==> src/rtl/pll_lock_supervisor_if.sv <==
// PLL-side signal bundle for the lock supervisor: lock in, PLL reset and
// qualified system reset / status out. master = supervisor, slave = PLL + consumers.
interface pll_lock_supervisor_if;
  logic       pll_lock;
  logic       pll_resetb;
  logic       sys_reset;
  logic       locked;
  logic       fail;
  logic [7:0] lock_loss_count;

  modport master (
    input  pll_lock,
    output pll_resetb, sys_reset, locked, fail, lock_loss_count
  );

  modport slave (
    output pll_lock,
    input  pll_resetb, sys_reset, locked, fail, lock_loss_count
  );
endinterface

==> src/rtl/pll_lock_supervisor.sv <==
// PLL reset/lock supervisor in the reference-clock domain: holds the PLL in reset, waits for
// lock with timeout and retries, qualifies lock stability, then releases sys_reset; all outputs registered.
module pll_lock_supervisor #(
  parameter int RESET_HOLD_CYCLES   = 16,
  parameter int LOCK_TIMEOUT_CYCLES = 16000,
  parameter int LOCK_STABLE_CYCLES  = 256,
  parameter int MAX_ATTEMPTS        = 4
) (
  input  logic                  clk,
  input  logic                  reset,
  pll_lock_supervisor_if.master bus
);

  localparam int MAX_AB = (RESET_HOLD_CYCLES > LOCK_TIMEOUT_CYCLES) ? RESET_HOLD_CYCLES : LOCK_TIMEOUT_CYCLES;
  localparam int MAX_P  = (MAX_AB > LOCK_STABLE_CYCLES) ? MAX_AB : LOCK_STABLE_CYCLES;
  localparam int CW     = $clog2(MAX_P + 1);
  localparam int AW     = $clog2(MAX_ATTEMPTS + 1);

  typedef enum logic [2:0] {
    S_HOLD, S_WAIT_LOCK, S_QUALIFY, S_RUN, S_FAIL
  } state_t;

  state_t          state_q, state_d;
  logic [CW-1:0]   cnt_q, cnt_d;
  logic [AW-1:0]   attempts_q, attempts_d;
  logic [7:0]      loss_cnt_q, loss_cnt_d;
  logic            sync1_q, lock_s_q;
  logic            pll_resetb_q, sys_reset_q, locked_q, fail_q;
  logic            attempt_fail;

  always_comb begin
    state_d      = state_q;
    cnt_d        = cnt_q;
    attempts_d   = attempts_q;
    loss_cnt_d   = loss_cnt_q;
    attempt_fail = 1'b0;

    case (state_q)
      S_HOLD: begin
        if (cnt_q == CW'(RESET_HOLD_CYCLES - 1)) begin
          state_d = S_WAIT_LOCK;
          cnt_d   = '0;
        end else begin
          cnt_d = cnt_q + CW'(1);
        end
      end
      S_WAIT_LOCK: begin
        // Lock wins over a coincident timeout.
        if (lock_s_q) begin
          if (LOCK_STABLE_CYCLES == 1) begin
            state_d = S_RUN;
          end else begin
            state_d = S_QUALIFY;
            cnt_d   = CW'(1);
          end
        end else if (cnt_q == CW'(LOCK_TIMEOUT_CYCLES - 1)) begin
          attempt_fail = 1'b1;
        end else begin
          cnt_d = cnt_q + CW'(1);
        end
      end
      S_QUALIFY: begin
        if (!lock_s_q) begin
          attempt_fail = 1'b1;
        end else if (cnt_q == CW'(LOCK_STABLE_CYCLES - 1)) begin
          state_d = S_RUN;
        end else begin
          cnt_d = cnt_q + CW'(1);
        end
      end
      S_RUN: begin
        if (!lock_s_q) begin
          state_d = S_HOLD;
          cnt_d   = '0;
          if (loss_cnt_q != 8'hFF) loss_cnt_d = loss_cnt_q + 8'd1;
        end
      end
      S_FAIL: ;
      default: begin
        state_d = S_HOLD;
        cnt_d   = '0;
      end
    endcase

    if (attempt_fail) begin
      attempts_d = attempts_q + AW'(1);
      cnt_d      = '0;
      state_d    = (attempts_d == AW'(MAX_ATTEMPTS)) ? S_FAIL : S_HOLD;
    end

    if (state_d == S_RUN && state_q != S_RUN) begin
      attempts_d = '0;
      cnt_d      = '0;
    end
  end

  always_ff @(posedge clk or posedge reset) begin
    if (reset) begin
      state_q      <= S_HOLD;
      cnt_q        <= '0;
      attempts_q   <= '0;
      loss_cnt_q   <= '0;
      sync1_q      <= 1'b0;
      lock_s_q     <= 1'b0;
      pll_resetb_q <= 1'b0;
      sys_reset_q  <= 1'b1;
      locked_q     <= 1'b0;
      fail_q       <= 1'b0;
    end else begin
      state_q      <= state_d;
      cnt_q        <= cnt_d;
      attempts_q   <= attempts_d;
      loss_cnt_q   <= loss_cnt_d;
      sync1_q      <= bus.pll_lock;
      lock_s_q     <= sync1_q;
      // Outputs decoded from the next state so they change on the same edge as the state.
      pll_resetb_q <= (state_d == S_WAIT_LOCK) || (state_d == S_QUALIFY) || (state_d == S_RUN);
      sys_reset_q  <= (state_d != S_RUN);
      locked_q     <= (state_d == S_RUN);
      fail_q       <= (state_d == S_FAIL);
    end
  end

  assign bus.pll_resetb      = pll_resetb_q;
  assign bus.sys_reset       = sys_reset_q;
  assign bus.locked          = locked_q;
  assign bus.fail            = fail_q;
  assign bus.lock_loss_count = loss_cnt_q;

endmodule
==> src/flat_wrapper.sv <==
// flat-port wrapper written by rule: the top's interface ports become plain ports
module pll_lock_supervisor_flat 
#(
  parameter int RESET_HOLD_CYCLES   = 16,
  parameter int LOCK_TIMEOUT_CYCLES = 16000,
  parameter int LOCK_STABLE_CYCLES  = 256,
  parameter int MAX_ATTEMPTS        = 4
)
  (clk, reset, bus_pll_lock, bus_pll_resetb, bus_sys_reset, bus_locked, bus_fail, bus_lock_loss_count);
  pll_lock_supervisor_if bus_i ();
  input  logic clk;
  input  logic reset;
  input wire logic [$bits(bus_i.pll_lock)-1:0] bus_pll_lock;
  output wire logic [$bits(bus_i.pll_resetb)-1:0] bus_pll_resetb;
  output wire logic [$bits(bus_i.sys_reset)-1:0] bus_sys_reset;
  output wire logic [$bits(bus_i.locked)-1:0] bus_locked;
  output wire logic [$bits(bus_i.fail)-1:0] bus_fail;
  output wire logic [$bits(bus_i.lock_loss_count)-1:0] bus_lock_loss_count;
  assign bus_i.pll_lock = bus_pll_lock;
  assign bus_pll_resetb = bus_i.pll_resetb;
  assign bus_sys_reset = bus_i.sys_reset;
  assign bus_locked = bus_i.locked;
  assign bus_fail = bus_i.fail;
  assign bus_lock_loss_count = bus_i.lock_loss_count;
  pll_lock_supervisor #(.RESET_HOLD_CYCLES(RESET_HOLD_CYCLES), .LOCK_TIMEOUT_CYCLES(LOCK_TIMEOUT_CYCLES), .LOCK_STABLE_CYCLES(LOCK_STABLE_CYCLES), .MAX_ATTEMPTS(MAX_ATTEMPTS)) u_core (.clk(clk), .reset(reset), .bus(bus_i));
endmodule
==> config.mk <==
export PLATFORM = ihp-sg13g2
export DESIGN_NAME = pll_lock_supervisor_flat
export DESIGN_NICKNAME = d
export VERILOG_FILES = /design/src/rtl/pll_lock_supervisor_if.sv /design/src/rtl/pll_lock_supervisor.sv /design/src/flat_wrapper.sv
export SDC_FILE = /design/constraint.sdc
export NUM_CORES = 1
export LEC_CHECK = 0
export ABC_AREA = 1
export BUFFER_PORTS_ARGS = -buffer_cell sg13g2_buf_2
export CAP_MARGIN = 40
export CORE_ASPECT_RATIO = 1.2
export CORE_MARGIN = 30
export CORE_UTILIZATION = 37
export DETAILED_ROUTE_END_ITERATION = 12
export PLACE_DENSITY = 0.65
export SYNTH_ARGS = -nofsm -noshare
export SYNTH_HDL_FRONTEND = slang
export SYNTH_SLANG_ARGS = --single-unit
export TNS_END_PERCENT = 1
==> constraint.sdc <==
create_clock -name clk -period 3.2 [get_ports clk]
set_clock_uncertainty 0.1 [all_clocks]
set_input_delay 0.48 -clock clk [delete_from_list [all_inputs] [get_ports clk]]
set_output_delay 0.48 -clock clk [all_outputs]
set_load 0.005 [all_outputs]
==> results, run 1 <==
- The run finished with clean final reports.
- The cell area that synthesis handed to floorplanning was 0.00305 sq mm.
- The Metal4 layer wire length in the routed design is approximately 110 um.
- The placement-stage cell area is 0.00322 sq mm.
- The post-synthesis average cell area is 14.7 sq um.
- The slack of the worst reg-to-reg path is 1790 ps.
- The total nets after synthesis is 210.
- In this run, distinct cell masters in the synthesized netlist total 19.
- STA classifies the critical path startpoint as a flip-flop.
- During tapcell insertion the tool placed 0 well taps.
- The number of antenna violations at the first check in global routing was 0.
- The cell sitting at the root of the clock tree is a sg13g2_buf_4.
- The worst flop-to-flop path startpoint is u_core.cnt_q[2].
- Tracing the worst setup path back leads to its startpoint at u_core.cnt_q[2].
- The post-detailed-route wirelength per cell is 19.1 um.
- Clock tree synthesis inserted a total of 9 buffers.
- The top flip-flop cell by instance count after synthesis is sg13g2_dfrbpq_1.
- In this run the worst hold path is classified as reg2reg.
- The number of buffers and inverters on the critical path is 1.
- After detailed routing, the wire length on Metal2 is 2.48 mm.
- The wire length after detailed routing is about 4.6 mm.
- The core region is 0.00811 sq mm.
- The number of instances in the synthesized netlist is 207.
- The longest individual stage delay on the worst path is 290 ps.
- The number of global-route vias before repair is between 1k and 1.5k.
- The number of hold buffers added after cts is 0.
- The worst setup slack before clock tree synthesis is 1640 ps.
- The count of yosys warnings during synthesis is 1.
- Along the worst path, the maximum fanout reaches 6.
- Timing would allow up to 709 MHz.
- The worst-case IR drop observed on VDD is 2740 uV.
- Adding up every negative setup slack in the final design gives 0 ps.
- The final-report hold violation count came to 0.
- The clock passes through at most 2 buffers.
- The dominant cell type by count on the critical path is sg13g2_nand2_2.
- The total half-perimeter wirelength after legalization and detailed placement is 3.57 mm.
- The total of flip-flops plus latches after synthesis is 33.
- The synthesized design spends more area on one cell type than any other, namely sg13g2_dfrbpq_1.
- The remaining number of nets flagged by the antenna check after routing is 0.
- The first detailed-routing pass ran for 4 iterations.
- Of the post-synthesis cell area, the dominant cell type holds 53.0%.
- The total global routing overflow is 0.
- The required time at the endpoint of the critical path is 3200 ps.
- The clock latency reported for the late side of the worst-skew pair is 220 ps.
- Counting every sink on the clock net gives 33.
- The CTS tree is built.
- The I/O pin total is 15.
- The number of violations reported at the end of detailed-routing iteration 0 is 94.
- Ranked by total cell area, the synthesized netlist is headed by sg13g2_dfrbpq_1, sg13g2_nand2_1, sg13g2_nor2_1.
- During placement, the flow inserted port buffers numbering 14.
- The floorplan step set the die width to 143 um.
- The row count is 26.
- Entering global routing, the biggest net connects 9 pins.
- For the pin with the worst max-slew slack, the measured transition is 336 ps.
- The number of DRC violations after detailed routing is 0.
- The leakage power is 0.308 uW.
- After clock tree synthesis, the repair step resized 0 gates.
- The clock transition at the register clock pins on the worst setup and hold paths after CTS is 40 ps.
- The number of pins with negative max-slew slack in the final report is 0.
- The starting utilization of the core area is 37.6%.
- In this run the most critical hold path is launched from u_core.sync1_q.
- The sort of element at the end of the critical path is a flip-flop.
- The routability-driven placement congestion ratio is 0.466.
- The area growth from synthesis to layout is 11.1%.
- The number of vias after detailed routing is 1,305.
- In the detailed route, the total length drawn on Metal3 is 2.04 mm.
- The total setup violations reported at the end of the flow is 0.
- The slowest cell on the critical path is sg13g2_nand4_1.
- The number of nets at the end of the flow is ~240.
- The wire length of the first global-routing pass is 7.48 mm.
- The number of setup buffers added after CTS is 0.
- In this design, the largest share of critical-path delay is due to simple AND/OR/NAND/NOR gates.
- In the finished design, the share of the clock period the worst path needs comes to 44.1%.
- Across every metal layer, demand over resource in global routing totals 3.00%.
- Walking the worst path, the cells encountered are nand2_2, nor2_2, nand4_1, inv_1, nand4_1, nand2_2, nand2_2, nor2_2.
- The critical path is of the reg2reg type.
- The worst path arrival time is 1410 ps.
- The power density relative to cell area is ~360 mW/mm^2.
- The number of antenna diodes in the final layout is 0.
- Setup repair after global routing left no endpoint under its margin.
- Once layout is done, the placed cells without fillers occupy around 0.0034 sq mm.
- Across all setup checks in the final design, the least slack found is 1790 ps.
- The max-fanout violation count is 0.
- The floorplan step defined a die boundary enclosing 0.0228 sq mm.
- After layout, the minimum clock period comes to 1410 ps.
- The portion of the post-synthesis area used by sequential elements is 53.0%.
- After detailed routing, the number of vias per cell comes to 5.37.
- The depth of the CTS H-tree is 3.
- Across the run, the number of max-cap violations was 0.
- The post-route netlist has 14.0% of its cells at a drive strength greater than 1.
- Measured along the y axis, the die boundary spans around 160 um.
- In this run the tightest slew margin relative to its limit is between 80% and 90%.
## synthesized netlist by cell type (2+ instances only)
master,n
sg13g2_o21ai_1,10
sg13g2_nand2_1,39
sg13g2_a21oi_1,5
sg13g2_nand3_1,8
sg13g2_nand2_2,7
sg13g2_nor4_1,3
sg13g2_nor2b_1,4
sg13g2_nor2_2,3
sg13g2_xnor2_1,8
sg13g2_inv_1,32
sg13g2_nor2_1,26
sg13g2_nand2b_1,2
sg13g2_nand4_1,5
sg13g2_nor3_1,18
sg13g2_dfrbpq_1,33
## worst reg2reg max path: stages (launching register included)
cell and delay, ps:
sg13g2_dfrbpq_1 200, sg13g2_nand2_2 70, sg13g2_nor2_2 90, sg13g2_nand4_1 240
sg13g2_inv_1 70, sg13g2_nand4_1 290, sg13g2_nand2_2 100, sg13g2_nand2_2 70
sg13g2_nor2_2 50
## registers in the layout (all words and copies together), names as in the netlist
name,cells
u_core.cnt_q,14
u_core.state_q,2
u_core.attempts_q,3
u_core.bus.lock_loss_count,8
u_core.lock_s_q,1
u_core.sync1_q,1
u_core.bus.pll_resetb,1
u_core.bus.locked,1
u_core.bus.fail,1
u_core.bus.sys_reset,1
## cell usage in the layout (no fill, tap or decap)
cell type / instances
sg13g2_buf_4: 9
sg13g2_nand2_1: 39
sg13g2_dfrbpq_1: 33
sg13g2_nor2_2: 3
sg13g2_buf_1: 6
sg13g2_nand4_1: 5
sg13g2_nor2b_1: 4
sg13g2_inv_1: 39
sg13g2_xor2_1: 1
sg13g2_inv_2: 1
sg13g2_and3_1: 1
sg13g2_o21ai_1: 10
sg13g2_nor3_1: 18
sg13g2_buf_2: 14
sg13g2_nor2_1: 26
sg13g2_a21oi_1: 5
sg13g2_nor4_1: 3
sg13g2_nand3b_1: 1
sg13g2_nand2b_1: 2
sg13g2_nand2_2: 7
sg13g2_xnor2_1: 8
sg13g2_nand3_1: 8
## final cells by class
type	count	area (sq um)
clock buffers	9	131
repair buffers	20	171
multi-input cells	141	1250
flip-flops and latches	33	1620
clock inverters	7	38.1
inverters	33	181
fillers	513	4730
## path summary, 6_finish.rpt
| check | endpoint | depth (start not counted) |
|---|---|---|
| worst min register to register | u_core.lock_s_q | 0 |
| min in group asynchronous | u_core.bus.lock_loss_count[1] | 2 |
| max in group asynchronous | u_core.lock_s_q | 5 |
| worst max-delay path | u_core.bus.sys_reset | 8 |
| worst min-delay path | u_core.lock_s_q | 0 |
| worst max register to register | u_core.bus.sys_reset | 8 |
## metrics by stage
step                power (uW)  hold WS [ps]  util (%)  std cells
global placement          1010          85.9      39.7        227
detailed placement        1010          87.1      39.7        227
CTS                       1230           105      41.7        243
finish                    1210           102      41.7        243
floorplan                  930          83.6         -        207
global route              1290           108      41.7        243
## power breakdown
part | internal [uW] | switching [uW]
clock | 109 | 100
sequential | 686 | 50.9
combinational | 103 | 161
total | 898 | 312
## metal layers
layer	vias to the layer above	track usage, %	part of all wire (%)
Metal5	-	0	0
Metal4	0	0	2.5
Metal3	23	4.95	44
Metal2	529	7.23	54
Metal1	753	-	-
## kinds of logic after synthesis
| logic type | count (synthesis) | synth area share (%) |
|---|---|---|
| and+or+nand+nor | 117 | 32.3 |
| DFF | 33 | 53.0 |
| buffers and inverters | 33 | 5.95 |
| AOI/OAI and AO/OA | 15 | 4.46 |
| xor gates and xnor gates | 9 | 4.29 |
(Power assumes the default switching activity.)
==> inputs of run 2 (changes only) <==
--- a/config.mk
+++ b/config.mk
@@ -5,7 +5,7 @@
 export SDC_FILE = /design/constraint.sdc
 export NUM_CORES = 1
 export LEC_CHECK = 0
-export ABC_AREA = 1
+export ABC_AREA = 0
 export BUFFER_PORTS_ARGS = -buffer_cell sg13g2_buf_2
 export CAP_MARGIN = 40
 export CORE_ASPECT_RATIO = 1.2
==> constraint.sdc (replaced) <==
create_clock -name clk -period 1.4 [get_ports clk]
set_clock_uncertainty 0.1 [all_clocks]
set_input_delay 0.21 -clock clk [delete_from_list [all_inputs] [get_ports clk]]
set_output_delay 0.21 -clock clk [all_outputs]
set_load 0.005 [all_outputs]
==> run 2 against run 1 <==
Final cell count shrank 7.4%. Sequential power grew 120%. Non-clock buffer count grew 16. Maximum frequency grew 8.9%. Synthesized cell count shrank 14%. Clock power grew 130%. Combinational power grew to 2.5 times the previous value. Total power grew 130%. Via count grew 4.3%.
==> results, run 2 <==
- The peak ir drop on the vdd network came to 4790 uV (+74%).
- The number of cells after detailed placement is 206 (-9.3%).
- The number of global-route vias before repair was 1,309 (+0.15%).
- In the post-synthesis netlist, the biggest area contributors are sg13g2_dfrbpq_1, sg13g2_xor2_1, sg13g2_nor2_1.
- The starting utilization of the core area is 37.8% (+0.21 points).
- The routability-driven placement congestion ratio is 0.494 (+6.0%).
- The slack of the worst reg-to-reg path came to 100 ps (-1690 ps).
- The tap cell instance count is 0 (unchanged).
- The proportion of netlist area held by the largest area contributor is 52.4% (-0.59 points).
- The number of instances in the synthesized netlist is 179 (-14%).
- The pin count of the biggest net entering global routing came to 9 (unchanged).
- The number of non-filler instances in the completed layout is 225 (-7.4%).
- The fraction of layout cells with a size suffix above 1 came to 16.4% (+2.5 points).
- The depth of the CTS H-tree is 3 (unchanged).
- The number of antenna diodes came to 0 (unchanged).
- The post-synthesis cell type count was 29 (+10).
- The worst path arrival time came to 1290 ps (-120 ps).
- The post-detailed-route wirelength per cell came to 21.7 um (+13%).
- The capturing instance or port of the critical path is u_core.cnt_q[13].
- The worst hold-check path type is reg2reg.
- The top flip-flop cell by instance count after synthesis is sg13g2_dfrbpq_1.
- The die extent in x is 143 um (+0.33%).
- The most repeated cell in the gate-level netlist after synthesis is sg13g2_dfrbpq_1.
- The source of the worst hold timing path is u_core.sync1_q.
- The leakage power came to 0.308 uW (+0.28%).
- The library cell used most frequently in the layout, excluding fill and tap cells, is sg13g2_dfrbpq_1.
- The worst flop-to-flop path startpoint is u_core.cnt_q[2].
- The I/O pin total was 15 (unchanged).
- TritonCTS built the clock tree.
- The power density relative to cell area came to 801 mW/mm^2 (+120%).
- The wire length of the first global-routing pass is 7.73 mm (+3.4%).
- The minimum clock period came to 1300 ps (-115 ps).
- The transition time at the pin with the least slew margin came to 273 ps (-62.6 ps).
- The register with the most flip-flops is u_core.cnt_q.
- The depth of the worst register-to-register path is 5 (-3).
- The vertical extent of the die is 160 um (+0.35%).
- The sum of internal, switching and leakage power was 2800 uW (+130%).
- The number of DRC violations after detailed routing came to 0 (unchanged).
- The summed negative setup slack over all endpoints is 0 ps (unchanged).
- The row count is 26 (unchanged).
- The max-fanout violation count is 0 (unchanged).
- The tightest hold margin came to 95.0 ps (-7.35 ps).
- The total standard cell area after synthesis is 0.00308 sq mm (+1.1%).
- The total setup violations reported at the end of the flow was 0 (unchanged).
- Tracing the worst setup path back leads to its startpoint at u_core.cnt_q[2].
- The TritonCTS sink count is 33 (unchanged).
- The portion of the post-synthesis area used by sequential elements is 52.4% (-0.59 points).
- The clock group share of total power is 17.3% (about the same).
- The flip-flop count of the largest register after layout is 14 (unchanged).
- The total half-perimeter wirelength after legalization and detailed placement was 3.75 mm (+5.0%).
- The total routing usage reported by global routing is 3.02% (+0.019 points).
- The number of antenna violations at the first check in global routing was 0 (unchanged).
- The worst slew margin relative to its limit is 89.1% (+2.5 points).
- The sort of element at the end of the critical path is a flip-flop.
- The post-synthesis average cell area is 17.2 sq um (+17%).
- The wire length after detailed routing is 4.88 mm (+5.1%).
- The die outline area came to 0.0229 sq mm (+0.68%).
- The number of violations reported at the end of detailed-routing iteration 0 is 114 (+21%).
- The count of maximum capacitance violations was 0 (unchanged).
- The remaining number of nets flagged by the antenna check after routing came to 0 (unchanged).
- The flow ran to the end, and the final reports show no timing, DRC or antenna violations.
- The number of vias after detailed routing is 1,361 (+4.3%).
- The switching power of the nets is 697 uW (+120%).
- The vias per cell is 6.05 (+13%).
- The part of the cycle the worst path needs is 92.5% (+48 points).
- The count of yosys warnings during synthesis came to 1 (unchanged).
- The total of flip-flops plus latches after synthesis is 33 (unchanged).
- The placement-stage cell area came to 0.00328 sq mm (+2.0%).
- The share of power burned in combinational logic is 23.7% (+1.9 points).
- The number of pins with negative max-slew slack in the final report was 0 (unchanged).
- The total global routing overflow is 0 (unchanged).
- The clock transition at the register clock pins on the worst setup and hold paths after CTS is 40 ps (about the same).
- The area of the core is 0.00816 sq mm (+0.58%).
- The cell accounting for the most synthesized area is sg13g2_dfrbpq_1.
- The fmax came to 772 MHz (+8.9%).
- The switching power as a share of total power is 24.9% (-0.83 points).
- The maximum buffer depth of the clock tree is 2 (unchanged).
- In the synthesized netlist, the cells that appear most often are sg13g2_dfrbpq_1, sg13g2_nor2_1, sg13g2_nand3_1.
- The TritonCTS buffer count is 9 (unchanged).
- The end of the worst register-to-register path is u_core.cnt_q[13].
- The clock latency reported for the late side of the worst-skew pair was 220 ps (about the same).
- The library cells used most frequently in the layout, excluding fill and tap cells, are sg13g2_dfrbpq_1, sg13g2_nor2_1, sg13g2_inv_1.
- The proportion of power drawn by flip-flops and latches is 59.0% (-1.9 points).
- The required time at the endpoint of the critical path was 1390 ps (-1810 ps).
- The number of iterations in the first detailed-routing pass was 4 (unchanged).
- The worst setup path is of the reg2reg kind.
- The total nets after synthesis is 182 (-13%).
- The number of nets at the end of the flow is 223 (-7.5%).
- The final-report hold violation count is 0 (unchanged).
- The biggest fanout along the worst timing path is 4 (-2).
- In this run the clock root is driven by a sg13g2_buf_4.
- The layout overhead on the synthesized area is 13.3%.
- The internal power was 2100 uW (+130%).
- STA classifies the critical path startpoint as a flip-flop.
- The quantity of I/O buffers inserted on ports was 14 (unchanged).
- The final instance area is 0.00349 sq mm (+3.1%).
## run 2: cell types whose count changed in the layout (fill, tap and decap cells not counted), sizes merged, moves of 4 or more
cell	delta
nand2	-34
inv	-22
buf	+15
nor3	-13
xor2	+10
and2	+7
nor2	-7
nand3	+5
a21oi	+4
## run 2: worst max-delay path, stage by stage, from the launching register on
cell and delay (ps):
sg13g2_dfrbpq_1 220, sg13g2_nand4_1 280, sg13g2_nor3_1 240, sg13g2_nand3_1 150, sg13g2_xor2_1 120, sg13g2_nor2_1 60
## run 2: cell type report
| cell class | instances | area, sq um |
|---|---|---|
| fillers | 498 | 4670 |
| flip-flops and latches | 33 | 1620 |
| multi-input cells | 129 | 1320 |
| repair buffers | 36 | 325 |
| clock buffers | 9 | 131 |
| inverters | 11 | 59.9 |
| clock inverters | 7 | 38.1 |
## run 2: metal layers
| layer | wire length [um] | part of all wire (%) | up-vias | GRT usage, % |
|---|---|---|---|---|
| Metal3 | 2210 | 45 | 30 | 4.89 |
| Metal4 | 171 | 3.5 | 0 | 0 |
| Metal1 | - | - | 724 | - |
| Metal2 | 2500 | 51 | 607 | 7.40 |
| Metal5 | 0 | 0 | - | 0 |
## run 2: power by group through the flow
stage          sequential [uW]  clock (uW)  combinational [uW]
4_1_cts                   1650         500                 670
3_5_place_dp              1660           0                 665
2_1_floorplan             1620           0                 569
3_3_place_gp              1660           0                 657
5_1_grt                   1670         530                 737
6_report                  1650         483                 663
## run 2: repair_timing
| action | in CTS | in global routing |
|---|---|---|
| endpoints found under the setup margin | 0 | 8 |
| setup buffers | 0 | 2 |
| hold buffers | 1 | 0 |
| gates resized for setup | 0 | 2 |
| hold endpoints to repair | 1 | 0 |
## run 2: cell families after synthesis
logic type	share of synthesized area [%]
simple gates	26.8
flops	52.4
compound gates	6.59
buf+inv	4.89
xor+xnor	7.53
mux	1.77
## run 2: how the worst min path moves through the flow
| stage | end | slack (ps) | cells after the start |
|---|---|---|---|
| 2_1_floorplan | u_core.lock_s_q | 80 | 0 |
| 3_3_place_gp | u_core.lock_s_q | 80 | 0 |
| 3_5_place_dp | u_core.lock_s_q | 80 | 0 |
| 4_1_cts | u_core.lock_s_q | 100 | 0 |
| 5_1_grt | u_core.lock_s_q | 110 | 0 |
| 6_report | u_core.lock_s_q | 90 | 0 |
## run 2: stage by stage
step / util (%) / setup WS [ps]
6_report: 42.8 / 104
5_1_grt: 42.8 / -28.8
4_1_cts: 42.5 / 30.0
3_5_place_dp: 40.2 / 43.5
3_3_place_gp: 40.2 / 98.4
2_1_floorplan: - / 194
==> inputs of run 3 (changes only) <==
--- a/config.mk
+++ b/config.mk
@@ -8,7 +8,7 @@
 export ABC_AREA = 0
 export BUFFER_PORTS_ARGS = -buffer_cell sg13g2_buf_2
 export CAP_MARGIN = 40
-export CORE_ASPECT_RATIO = 1.2
+export CORE_ASPECT_RATIO = 1.1
 export CORE_MARGIN = 30
 export CORE_UTILIZATION = 37
 export DETAILED_ROUTE_END_ITERATION = 12
==> run 3 against run 2 <==
Total power about the same. Non-clock buffer count is the same. Largest power group unchanged. Global-route usage is 0.088 points higher. Critical path type unchanged. Largest cell class unchanged.
==> results, run 3 (same netlist as run 2, synthesis figures left out) <==
- The run finished with clean final reports.
- The count of maximum capacitance violations was 0 (unchanged).
- The number of vias after detailed routing is 1,324 (-2.7%).
- The number of DRC violations after detailed routing is 0 (unchanged).
- The remaining number of nets flagged by the antenna check after routing is 0 (unchanged).
- The multi-input combinational cell area is 0.00132 sq mm (-0.14%).
- The peak ir drop on the vdd network came to 5020 uV (+4.8%).
- The critical path goes through nor2_2, nand4_1, nor4_2, buf_2, o21ai_1, mux2_1.
- The total global routing overflow was 0 (unchanged).
- The clock transition at the register clock pins on the worst setup and hold paths after CTS is 40 ps (about the same).
- The pin count of the biggest net entering global routing is 9 (unchanged).
- The fmax came to 765 MHz (-0.87%).
- The starting utilization of the core area came to 37.8% (about the same).
- The combined buffer and inverter count along the critical path is 1 (+1).
- The total half-perimeter wirelength after legalization and detailed placement is 3.74 mm (-0.37%).
- The transition time at the pin with the least slew margin is 280 ps (+6.58 ps).
- The number of iterations in the first detailed-routing pass came to 4 (unchanged).
- The number of cells after detailed placement is 206 (unchanged).
- The final-report hold violation count was 0 (unchanged).
- The minimum clock period came to 1310 ps (+11.4 ps).
- The row count is 25 (-3.8%).
- The die extent in x is 147 um (+2.6%).
- The TritonCTS buffer count is 9 (unchanged).
- The total setup violations reported at the end of the flow is 0 (unchanged).
- The TritonCTS sink count is 33 (unchanged).
- The number of antenna violations at the first check in global routing is 0 (unchanged).
- The wire length of the first global-routing pass was 7.81 mm (+1.0%).
- The worst setup path is launched from a flip-flop.
- The number of nets at the end of the flow was 223 (unchanged).
- The utilization of the core after routing is 42.9% (+0.070 points).
- The number of filler instances in the final layout is 504 (+1.2%).
- The number of antenna diodes is 0 (unchanged).
- The depth of the CTS H-tree is 3 (unchanged).
- The Metal4 layer wire length in the routed design came to 120 um (-30%).
- The fraction of layout cells with a size suffix above 1 is 16.4% (unchanged).
- In this run the top signal layer used is Metal4.
- The root buffer cell chosen for the clock tree is sg13g2_buf_4.
- The clock latency reported for the late side of the worst-skew pair was 230 ps (about the same).
- Ranked by flip-flop count, first place goes to u_core.cnt_q.
- The number of global-route vias before repair was 1,340 (+2.4%).
- The power density relative to cell area came to 800 mW/mm^2 (-0.13%).
- The total routing usage reported by global routing was 3.10% (+0.088 points).
- The quantity of I/O buffers inserted on ports is 14 (unchanged).
- The I/O pin total is 15 (unchanged).
- The summed negative setup slack over all endpoints is 0 ps (unchanged).
- The max-fanout violation count is 0 (unchanged).
- The area taken by flip-flops and latches was 0.00162 sq mm (unchanged).
- The most common library cell in the layout ignoring fill and taps is sg13g2_dfrbpq_1.
- The part of the cycle the worst path needs is 93.4% (+0.82 points).
- The worst setup path category is reg2reg.
- The flip-flop count of the largest register after layout is 14 (unchanged).
- The top cell types in the final layout, fill and taps aside, are sg13g2_dfrbpq_1, sg13g2_nor2_1, sg13g2_inv_1.
- The number of violations reported at the end of detailed-routing iteration 0 is 44 (-61%).
- The worst hold-check path type is reg2reg.
- The leakage power is 0.307 uW (-0.37%).
- The maximum buffer depth of the clock tree is 2 (unchanged).
- The tap cell instance count is 0 (unchanged).
- The biggest fanout along the worst timing path is 6 (+2).
- The CTS tree is built.
- The worst slew margin relative to its limit came to 88.8% (-0.26 points).
- The vias per cell is 5.88 (-2.7%).
- The Metal2 wire length is 2.63 mm (+5.4%).
- The area of the core is 0.00816 sq mm (about the same).
- The worst path arrival time was 1310 ps (+20 ps).
- The routability-driven placement congestion ratio was 0.491 (-0.59%).
- The required time at the endpoint of the critical path came to 1410 ps (+20 ps).
- The wire length after detailed routing was 4.87 mm (-0.12%).
- The longest individual stage delay on the worst path is 230 ps (-50 ps).
- On the critical path, the stage with the largest delay is an instance of sg13g2_dfrbpq_1.
- The number of pins with negative max-slew slack in the final report is 0 (unchanged).
- Setup repair after global routing could not meet its margin everywhere.
- The Metal3 wire length is 2.12 mm (-4.1%).
- The vertical extent of the die was 156 um (-2.7%).
- The cell type group with the largest total delay on the critical path is simple AND/OR/NAND/NOR gates.
- The sort of element at the end of the critical path is a flip-flop.
- The die outline area is 0.0229 sq mm (-0.15%).
- The post-detailed-route wirelength per cell came to 21.6 um (-0.12%).
- The area growth from synthesis to layout is 13.5%.
- The number of non-filler instances in the completed layout is 225 (unchanged).
## run 3: cell types whose count changed in the layout (fill, tap and decap cells not counted)
cell             before  now
sg13g2_buf_4         10    9
sg13g2_buf_8          1    2
sg13g2_nand2b_1       4    3
sg13g2_nand2b_2       0    1
sg13g2_nor3_1         4    5
sg13g2_nor3_2         1    0
## run 3: metal layers
layer | track usage, % | up-vias
Metal1 | - | 724
Metal5 | 0 | -
Metal2 | 8.14 | 575
Metal4 | 0 | 0
Metal3 | 4.68 | 25
## run 3: worst register-to-register path, stage by stage, from the launching register on
cell and delay (ps):
sg13g2_dfrbpq_1 230, sg13g2_nor2_2 130, sg13g2_nand4_1 150, sg13g2_nor4_2 170
sg13g2_buf_2 150, sg13g2_o21ai_1 100, sg13g2_mux2_1 160
## run 3: area by class of cell
| cell class | count | area share [%] |
|---|---|---|
| Clock buffer | 9 | 3.73 |
| Clock inverter | 7 | 1.09 |
| Inverter | 11 | 1.71 |
| Multi-Input combinational cell | 129 | 37.7 |
| Sequential cell | 33 | 46.2 |
| Timing Repair Buffer | 36 | 9.54 |
## run 3: power breakdown
part | switching [uW] | total [uW] | internal, uW
Clock | 229 | 479 | 250
Combinational | 357 | 673 | 315
Sequential | 111 | 1650 | 1540
## run 3: what timing repair did
item / CTS / global route
hold buffers: 1 / 0
setup buffers: 0 / 2
resized for setup: 0 / 2
endpoints found under the setup margin: 0 / 12
endpoints found under the hold margin: 1 / 0
## run 3: worst paths after layout
check                                      from                             to  slack, ps  depth (start not counted)
worst max-delay path            u_core.bus.fail           u_core.attempts_q[1]         90                          6
worst min register to register   u_core.sync1_q                u_core.lock_s_q        100                          0
worst min-delay path             u_core.sync1_q                u_core.lock_s_q        100                          0
worst max register to register  u_core.bus.fail           u_core.attempts_q[1]         90                          6
min in group asynchronous                 reset  u_core.bus.lock_loss_count[1]        200                          2
max in group asynchronous                 reset           u_core.bus.sys_reset        640                          4
## run 3: through the flow
step | hold WS, ps | setup slack (ps) | instance area [sq um] | power [uW]
3_3_place_gp | 87.3 | 82.3 | 3290 | 2330
4_1_cts | 97.3 | 42.6 | 3480 | 2820
2_1_floorplan | 83.6 | 194 | 3080 | 2190
3_5_place_dp | 87.6 | 57.7 | 3290 | 2330
5_1_grt | 97.6 | -13.1 | 3500 | 2950
6_report | 96.4 | 92.9 | 3500 | 2800
